`config.mk`:
```
export PLATFORM = asap7
export DESIGN_NAME = tridiag_coeff_loader
export DESIGN_NICKNAME = d
export VERILOG_FILES = /design/src/rtl/tridiag_coeff_loader.sv
export SDC_FILE = /design/constraint.sdc
export NUM_CORES = 1
export LEC_CHECK = 0
export BUFFER_PORTS_ARGS = -buffer_cell BUFx2_ASAP7_75t_R
export CAP_MARGIN = 20
export CORE_MARGIN = 0.5
export CORE_UTILIZATION = 53
export CORNER = TC
export DETAILED_ROUTE_END_ITERATION = 10
export GPL_ROUTABILITY_DRIVEN = 0
export PLACE_DENSITY = 0.79
export SLEW_MARGIN = 15
export SYNTH_ARGS = -nofsm -noshare
export SYNTH_HDL_FRONTEND = slang
export SYNTH_SLANG_ARGS = --single-unit
```
`constraint.sdc`:
```
# times in ps, capacitances in fF
create_clock -name clk -period 2490 [get_ports clk]
set_input_delay 124.5 -clock clk [delete_from_list [all_inputs] [get_ports clk]]
set_output_delay 124.5 -clock clk [all_outputs]
set_load 0.5 [all_outputs]
```
`src/rtl/tridiag_coeff_loader.sv`:
```
// Coefficient loader for the tridiagonal determinant engine: fills b/a/c from a word
// stream, fires the engine, returns its determinant. Optional watchdog: TRIDIAG_LOADER_TIMEOUT_EN.
module tridiag_coeff_loader #(
  parameter int N       = 16,
  parameter int WIDTH   = 16,
  parameter int TIMEOUT = 64
) (
  input  logic                      clk,
  input  logic                      rst,
  input  logic                      in_valid,
  output logic                      in_ready,
  input  logic [WIDTH-1:0]          in_data,
  output logic [WIDTH*(N-1)-1:0]    a_flat,
  output logic [WIDTH*N-1:0]        b_flat,
  output logic [WIDTH*(N-1)-1:0]    c_flat,
  output logic                      start,
  input  logic                      eng_done,
  input  logic signed [2*WIDTH-1:0] eng_det,
  output logic                      out_valid,
  input  logic                      out_ready,
  output logic signed [2*WIDTH-1:0] out_det,
  output logic                      out_err,
  output logic                      busy
);

  localparam int CNT_W = $clog2(3*N-2);

  typedef enum logic [1:0] {LOAD, FIRE, WAIT, OUT} state_t;

  state_t           state, state_nxt;
  logic [CNT_W-1:0] cnt;
  logic             xfer;
  logic             last_word;
  logic             tmo_hit;

  assign in_ready  = (state == LOAD);
  assign busy      = (state != LOAD);
  assign xfer      = in_valid && in_ready;
  assign last_word = (cnt == CNT_W'(3*N-3));

  always_ff @(posedge clk or posedge rst) begin
    if (rst) state <= LOAD;
    else     state <= state_nxt;
  end

  always_comb begin
    state_nxt = state;
    case (state)
      LOAD: if (xfer && last_word) state_nxt = FIRE;
      FIRE: state_nxt = WAIT;
      WAIT: if (eng_done || tmo_hit) state_nxt = OUT;
      OUT:  if (out_ready) state_nxt = LOAD;
      default: state_nxt = LOAD;
    endcase
  end

  // Stream order is b[0..N-1], a[0..N-2], c[0..N-2]; slots are written only while loading
  always_ff @(posedge clk or posedge rst) begin
    if (rst) begin
      cnt    <= '0;
      a_flat <= '0;
      b_flat <= '0;
      c_flat <= '0;
    end else if (xfer) begin
      cnt <= last_word ? '0 : cnt + 1'b1;
      for (int k = 0; k < N; k++)
        if (cnt == CNT_W'(k)) b_flat[k*WIDTH +: WIDTH] <= in_data;
      for (int k = 0; k < N-1; k++) begin
        if (cnt == CNT_W'(N+k))     a_flat[k*WIDTH +: WIDTH] <= in_data;
        if (cnt == CNT_W'(2*N-1+k)) c_flat[k*WIDTH +: WIDTH] <= in_data;
      end
    end
  end

  // Result side: start is high exactly during FIRE, result captured on leaving WAIT
  always_ff @(posedge clk or posedge rst) begin
    if (rst) begin
      start     <= 1'b0;
      out_valid <= 1'b0;
      out_det   <= '0;
    end else begin
      start <= (state == LOAD) && xfer && last_word;
      if (state == WAIT && eng_done) begin
        out_det   <= eng_det;
        out_valid <= 1'b1;
      end else if (tmo_hit) begin
        out_det   <= '0;
        out_valid <= 1'b1;
      end else if (state == OUT && out_ready) begin
        out_valid <= 1'b0;
      end
    end
  end

`ifdef TRIDIAG_LOADER_TIMEOUT_EN
  localparam int TW = $clog2(TIMEOUT+1);

  logic [TW-1:0] tmo_cnt;

  assign tmo_hit = (state == WAIT) && (tmo_cnt == TW'(TIMEOUT-1));

  always_ff @(posedge clk or posedge rst) begin
    if (rst)                tmo_cnt <= '0;
    else if (state != WAIT) tmo_cnt <= '0;
    else if (!tmo_hit)      tmo_cnt <= tmo_cnt + 1'b1;
  end

  // A done arriving on the expiry cycle takes priority over the timeout
  always_ff @(posedge clk or posedge rst) begin
    if (rst)                           out_err <= 1'b0;
    else if (state == WAIT && eng_done) out_err <= 1'b0;
    else if (tmo_hit)                   out_err <= 1'b1;
  end
`else
  assign tmo_hit = 1'b0;
  assign out_err = 1'b0;
`endif

endmodule

```
==> impl_metrics.ini, run 1 <==
[status]
outcome = finished clean

[synth]
synth-xor-area-share_pct = 0.0629
synth-simple-area-share_pct = 12.4
yosysUniqueCellTypes = 30
synth_top_area_share_pct = 57.8
postSynthAreaPerCell_um2 = 0.146
yosys_warnings = 1
synth_comb_area_leader = compound AO/OA/AOI/OAI gates
post-synth-top-area-cell = DFFASRHQNx1
yosysSeqAreaShare_pct = 57.8
synth_fa_ha_area_share_pct = 0
ys.flop_type = DFFASRHQNx1
synthTopCellsByArea = DFFASRHQNx1 58%, OA21x2 15%, INVx1 6.7%
async_flop_share_pct = 100
yosys_register_bits = 778
syn_inst = 3490
synth_area_um2 = 510
synth-compound-area-share_pct = 18.6

[hold_path]
hold_path.class = input pin to flip-flop

[clocking]
clock_sinks = 778
clockBufferDepth = 3
ctsHoldBuffers = 0
clk_pin_slew_ps = 18
cts_root_buffer = BUFx8
cts-htree-levels = 2
cts_setup_buffers = 0
clock_latency_ps = 99
cts_resized = 0
numCtsBuffers = 41
tritoncts = built

[sta]
period_share_pct = 22.0
slew_headroom_pct = 19.6
finalSetupTns_ps = 0
max_freq_mhz = 1820
drv_slew = 0
rsz0062_at_grt = no
setup_viol = 0
tightest_slew_ps = 257
skew_ps = 11.0
fin_crit_ps = 549
hold_slack_ps = 44.1
finalHoldViolations = 0

[routing]
vias = 37800
dr.pass1.iters = 4
wire_per_inst_um = 2.69
drc = 0
vias_per_cell = 7.25
first_iter_violations = 1155
routed_wl_um = 14000
ant_nets = 0

[die]
die-area_um2 = 1030
ioPinCount = 826
core_um2 = 952
die-width_um = 32.0
start_util_pct = 53.6
fp-row-count = 114
die_y_um = 32.0

[global_route]
grt_max_degree = 187
grt_pass1_wl_um = 20200
grt-ovfl-total = 0
grt_util_all_layers_pct = 15.9
grt_pass1_vias = 32600

[final_layout]
areaGrowthSynthToFinish_pct = 20.2
final_common_cell = BUFx2
layout.nets = 4955
diodes = 0
most-common-layout-cells = 833 x BUFx2, 778 x DFFASRHQNx1, 778 x TIEHIx1
drive_gt1_share_pct = 37.4

[power]
powerDensity_nw_per_um2 = 1570
peakVddDrop_mv = 0.675
p_switching_uw = 302
internal-power_uw = 660
switching_share_pct = 31.4
p_comb_share_pct = 29.6
p_clk_share_pct = 28.1
p_leak_uw = 0.527
seqPwrFrac_pct = 42.3

[flow_run]
drv_cap = 0

[placement]
io_buffers = 824
hpwlAfterDp_um = 9170

[setup_path]
path_class = input pin to async pin
crit_required_ps = 2609
end_kind = async pin
cp_max_fo = 115
cp-start-kind = input pin
arrival_ps = 668
-- layout make-up --
type                    count  area (um^2)
multi-input cells        1649          158
repair buffers            873         65.7
clock buffers              69         17.0
tie cells                 779         34.1
clock inverters             6        0.583
well taps                 286         8.34
inverters                 780         34.2
fillers                  4909          339
flip-flops and latches    778          295
-- cell usage after synthesis, types with 4 or more instances --
cell and number:
AND5x2 6, OR2x2 98, BUFx3 71, AND2x2 13, AO21x1 181, BUFx4f 10
DFFASRHQNx1 778, OR3x1 170, AND3x1 4, NAND2x2 5, OR5x1 14, OR4x1 9
OA21x2 769, BUFx2 192, AND4x1 10, BUFx6f 8, INVx1 778, NAND2x1 355
-- power by group through the flow --
stage,logic [uW],registers (uW),clock network [uW]
after floorplan,203,415,0
after global placement,278,413,0
after detailed placement,281,414,0
after CTS,282,407,270
after global routing,297,410,280
final,285,407,271
-- metal layers --
metal / vias up / track usage, % / routed length [um]
M1: 12700 / - / -
M2: 20800 / 36.7 / 4140
M3: 3751 / 32.5 / 6910
M4: 607 / 6.40 / 2500
M5: 4 / 3.10 / 488
M6: 0 / 0 / 5
M7: - / 0 / 0
-- registers in the layout, summed over array words and instances, names as in the netlist --
name,cells
a_flat,240
cnt,6
c_flat,240
b_flat,256
out_det,32
state,2
start,1
out_valid,1
-- critical path: stages --
cell and delay, ps:
BUFx2 19, INVx4 75, BUFx10 75, BUFx3 103, BUFx3 121
-- final timing paths --
check                       startpoint           to  slack [ps]  cells past startpoint
min in group asynchronous          rst  b_flat[175]          68                      2
min                         eng_det[4]   out_det[4]          44                      2
max                                rst   c_flat[98]        1941                      5
max reg2reg                   state[0]  c_flat[181]        1984                      5
max in group clk              state[0]  c_flat[181]        1984                      5
min reg2reg                b_flat[176]  b_flat[176]          70                      2
-- cell families after synthesis --
group / count (synthesis)
simple gates: 693
compound gates: 954
xor+xnor: 2
flops: 778
other cells: 2
buf+inv: 1061
-- per-stage QoR --
stage	cells	utilization (%)	area (um^2)	setup WS [ps]	power, uW
6_report	5220	64.4	613	1941	963
3_5_place_dp	5142	62.4	595	1901	695
3_3_place_gp	5142	62.4	595	1904	692
5_1_grt	5220	64.4	613	1938	987
4_1_cts	5217	64.3	612	2000	959
2_1_floorplan	4267	-	544	183	619
Note: power is estimated with default switching activity, not from simulation.
==> run 2, diff against run 1 <==
- CORE_UTILIZATION: 53 -> 51
- clock period: 2490 -> 470 ps (I/O delays scaled with it)
==> impl_metrics.ini, run 2 (synthesis results as in run 1) <==
[setup_path]
cp_slowest_cell = AND4x1
crit_required_ps = 550
cp-start-kind = flip-flop
path_buf_inv = 3
r2r_slack_ps = 70
cpPeakStageDelay_ps = 103
end_kind = flip-flop
cp_max_fo = 19
critPathTopFamily = simple AND/OR/NAND/NOR gates
path_class = flip-flop to flip-flop
timing.rr.start = cnt[0]
arrival_ps = 480
crit_chain = INVx1 > AND4x1 > NAND2x1 > BUFx3 > NAND3x1 > BUFx2
startpoint = cnt[0]

[placement]
hpwlAfterDp_um = 9680
place_area_um2 = 598
io_buffers = 824

[final_layout]
top_register = b_flat
finalInstanceArea_um2 = 628
largest_registers = b_flat (256), a_flat (240), c_flat (240)
final_common_cell = BUFx2
largest_reg_flops = 256
diodes = 0
drive_gt1_share_pct = 39.6
layout.nets = 5136
multiInputGateArea_um2 = 158
most-common-layout-cells = 981 x BUFx2, 778 x DFFASRHQNx1, 778 x TIEHIx1
fill_cells = 4773
regArea_um2 = 295
areaGrowthSynthToFinish_pct = 23.1

[global_route]
grt_util_all_layers_pct = 16.3
grt_pass1_vias = 34300
grt_pass1_wl_um = 21300
grt_max_degree = 94
grt-ovfl-total = 0

[routing]
routed_wl_um = 14700
ant_nets = 0
wire_per_inst_um = 2.73
dr.pass1.iters = 4
vias = 39200
drc = 0
first_iter_violations = 1216
vias_per_cell = 7.26

[flow_run]
drv_cap = 0

[die]
die-area_um2 = 1060
fp-row-count = 116
die_y_um = 32.6
start_util_pct = 51.7
ioPinCount = 826
die-width_um = 32.6
core_um2 = 988

[hold_path]
min_from = in_data[15]
hold_path.class = input pin to flip-flop

[clocking]
clock_sinks = 778
numCtsBuffers = 42
ctsHoldBuffers = 151
cts_root_buffer = BUFx8
clk_pin_slew_ps = 19
clock_latency_ps = 103
tritoncts = built
clockBufferDepth = 3
cts-htree-levels = 2
cts_setup_buffers = 0

[sta]
slew_headroom_pct = 20.2
rsz0062_at_grt = no
fin_crit_ps = 400
period_share_pct = 85.2
finalHoldViolations = 0
setup_viol = 0
tightest_slew_ps = 255
skew_ps = 10.7
max_freq_mhz = 2500
finalSetupTns_ps = 0
drv_slew = 0

[power]
powerDensity_nw_per_um2 = 8330
p_leak_uw = 0.542
peakVddDrop_mv = 4.11

[status]
outcome = finished clean
-- run 2: cell count changes in the layout (fill, tap and decap cells not counted), moves of 2 or more --
cell,previous run,this run
BUFx24,2,0
BUFx6f,3,18
BUFx2,833,981
BUFx8,13,16
BUFx10,11,7
INVx4,3,1
BUFx3,41,58
CKINVDCx6p67,0,2
-- run 2: layout make-up --
class | count | area share (%)
Clock buffer | 67 | 2.73
Clock inverter | 6 | 0.165
Inverter | 780 | 5.50
Multi-Input combinational cell | 1649 | 25.2
Sequential cell | 778 | 47.0
Tap cell | 291 | 1.35
Tie cell | 779 | 5.43
Timing Repair Buffer | 1053 | 12.6
-- run 2: per-layer routing --
layer  up-vias  GRT usage, %  wire [um]
M5          12          3.46        554
M4         630          6.31       2650
M6           0        0.0646         12
M1       13100             -          -
M2       21300          37.3       4280
M7           -             0          0
M3        4221          33.3       7240
-- run 2: final timing paths --
| path | to | cells after the start |
|---|---|---|
| max | state[0] | 6 |
| min reg2reg | b_flat[239] | 2 |
| min | b_flat[255] | 4 |
| min in group asynchronous | b_flat[123] | 6 |
| max reg2reg | state[0] | 6 |
| max in group asynchronous | a_flat[157] | 7 |
-- run 2: worst reg2reg max path, stage by stage, from the launching register on --
cell and delay [ps]:
DFFASRHQNx1 94, INVx1 67, AND4x1 104, NAND2x1 29, BUFx3 40, NAND3x1 24
BUFx2 21
-- run 2: where the power goes --
group | switching, uW | internal (uW) | total [uW]
clock | 688 | 763 | 1450
sequential | 165 | 1970 | 2140
combinational | 804 | 834 | 1640
total | 1660 | 3570 | 5230
-- run 2: metrics by stage --
stage,hold WS (ps),setup WS [ps],total power [uW],std cells,util [%]
after detailed placement,50.8,90.4,3710,5178,60.6
after floorplan,34.2,18.9,3220,4267,-
final,6.38,69.7,5230,5403,63.6
after global routing,1.88,61.2,5360,5403,63.6
after global placement,50.6,96.2,3690,5178,60.6
after CTS,1.10,78.6,5190,5402,63.6
==> run 3, diff against run 2 <==
- CORE_UTILIZATION: 51 -> 53
- clock period: 470 -> 450 ps (I/O delays scaled with it)
==> impl_metrics.ini, run 3 (synthesis results as in run 1) <==
[hold_path]
worstHoldPathCells = 2
holdPathEnd = c_flat[3]
hold_path.class = input pin to flip-flop
min_from = in_data[3]

[final_layout]
largest_registers = b_flat (256), a_flat (240), c_flat (240)
largest_reg_flops = 256
top_register = b_flat
drive_gt1_share_pct = 39.6
most-common-layout-cells = 977 x BUFx2, 778 x DFFASRHQNx1, 778 x TIEHIx1
stdcell_count = 5398
fill_cells = 4647
layout.nets = 5132
diodes = 0
areaGrowthSynthToFinish_pct = 23.2
final_common_cell = BUFx2
finalInstanceArea_um2 = 629
regArea_um2 = 295
multiInputGateArea_um2 = 158

[sta]
drv_slew = 0
period_share_pct = 87.5
finalHoldViolations = 0
setup_viol = 0
max_freq_mhz = 2540
rsz0062_at_grt = no
skew_ps = 10.6
fin_crit_ps = 394
slew_headroom_pct = 13.8
finalSetupTns_ps = 0
tightest_slew_ps = 276
hold_slack_ps = 1.90

[setup_path]
path_class = flip-flop to flip-flop
end_kind = flip-flop
crit_top_cell = BUFx3
worst-path-stages = 6
cpPeakStageDelay_ps = 85
startpoint = cnt[0]
cp-start-kind = flip-flop
timing.rr.start = cnt[0]
arrival_ps = 470
rr_endpoint = b_flat[159]
cp_max_fo = 18
path_buf_inv = 3
cp_slowest_cell = DFFASRHQNx1
critPathTopFamily = buffers and inverters
crit_chain = BUFx3 > INVx1 > AND4x1 > BUFx3 > NAND2x1 > OA21x2
r2r_slack_ps = 56
reg2reg_depth = 6
crit_required_ps = 526

[power]
peakVddDrop_mv = 4.23
powerDensity_nw_per_um2 = 8700
p_leak_uw = 0.544
power_uw = 5470

[clocking]
numCtsBuffers = 42
clock_sinks = 778
cts_setup_buffers = 0
cts-htree-levels = 2
cts_root_buffer = BUFx8
clk_pin_slew_ps = 20
tritoncts = built
clock_latency_ps = 101
clockBufferDepth = 3

[global_route]
grt_pass1_vias = 33500
grt_max_degree = 116
grt_pass1_wl_um = 20900
grt_util_all_layers_pct = 16.5
grt-ovfl-total = 0

[routing]
first_iter_violations = 1037
wire_per_inst_um = 2.69
drc = 0
vias_per_cell = 7.20
dr.pass1.iters = 4
vias = 38900
ant_nets = 0
routed_wl_um = 14500

[die]
fp-row-count = 114
die-area_um2 = 1030
ioPinCount = 826
start_util_pct = 53.6
die-width_um = 32.0
die_y_um = 32.0
core_um2 = 952

[placement]
hpwlAfterDp_um = 9580
place_area_um2 = 599
io_buffers = 824
dp.cells = 5168

[status]
outcome = finished clean

[flow_run]
drv_cap = 0
==> run 3: changes by cell type in the layout (fill, tap and decap cells not counted), sizes merged <==
cell / before / now
CKINVDC: 3 / 2
BUF: 1120 / 1112
INV: 783 / 792
==> run 3: worst max path at each step <==
stage                   to  slack (ps)
2_1_floorplan    a_flat[0]          24
3_3_place_gp   b_flat[148]          75
3_5_place_dp   b_flat[148]          70
4_1_cts        b_flat[159]          63
5_1_grt        c_flat[162]          41
6_report       b_flat[159]          56
==> run 3: per-layer routing <==
layer / GRT usage (%) / vias to the layer above / routed length, um
M3: 34.0 / 4099 / 7240
M4: 6.63 / 596 / 2610
M5: 2.88 / 8 / 448
M1: - / 13100 / -
M2: 37.9 / 21100 / 4230
M7: 0 / - / 0
M6: 0 / 0 / 4
==> run 3: layout make-up <==
class                      instances  area share, %
tap                              286           1.33
tie                              779           5.42
clock buffer                      63           2.66
timing repair buffer            1049           12.7
inverter                         780           5.51
multi-input combinational       1649           25.2
sequential                       778           46.9
clock inverter                    14          0.223
==> run 3: worst reg2reg max path: cells and delay by family (launching register included) <==
family          cells  stage delay, ps
buf+inv             3             125
flops               1              85
simple gates        2             110
compound gates      1              49
==> run 3: power by group <==
| part | switching (uW) | total [uW] | internal (uW) |
|---|---|---|---|
| logic | 830 | 1710 | 877 |
| clock network | 729 | 1520 | 790 |
| registers | 180 | 2240 | 2060 |
==> run 3: per-stage QoR <==
| stage | setup slack, ps | util, % |
|---|---|---|
| after floorplan | 24.4 | - |
| after global routing | 41.4 | 66.0 |
| after global placement | 74.9 | 62.8 |
| after CTS | 62.9 | 65.9 |
| final | 56.1 | 66.0 |
| after detailed placement | 70.2 | 62.8 |
==> run 3: timing repair <==
action	CTS	global route
setup endpoints to repair	0	0
hold buffers	148	2
hold endpoints to repair	152	8
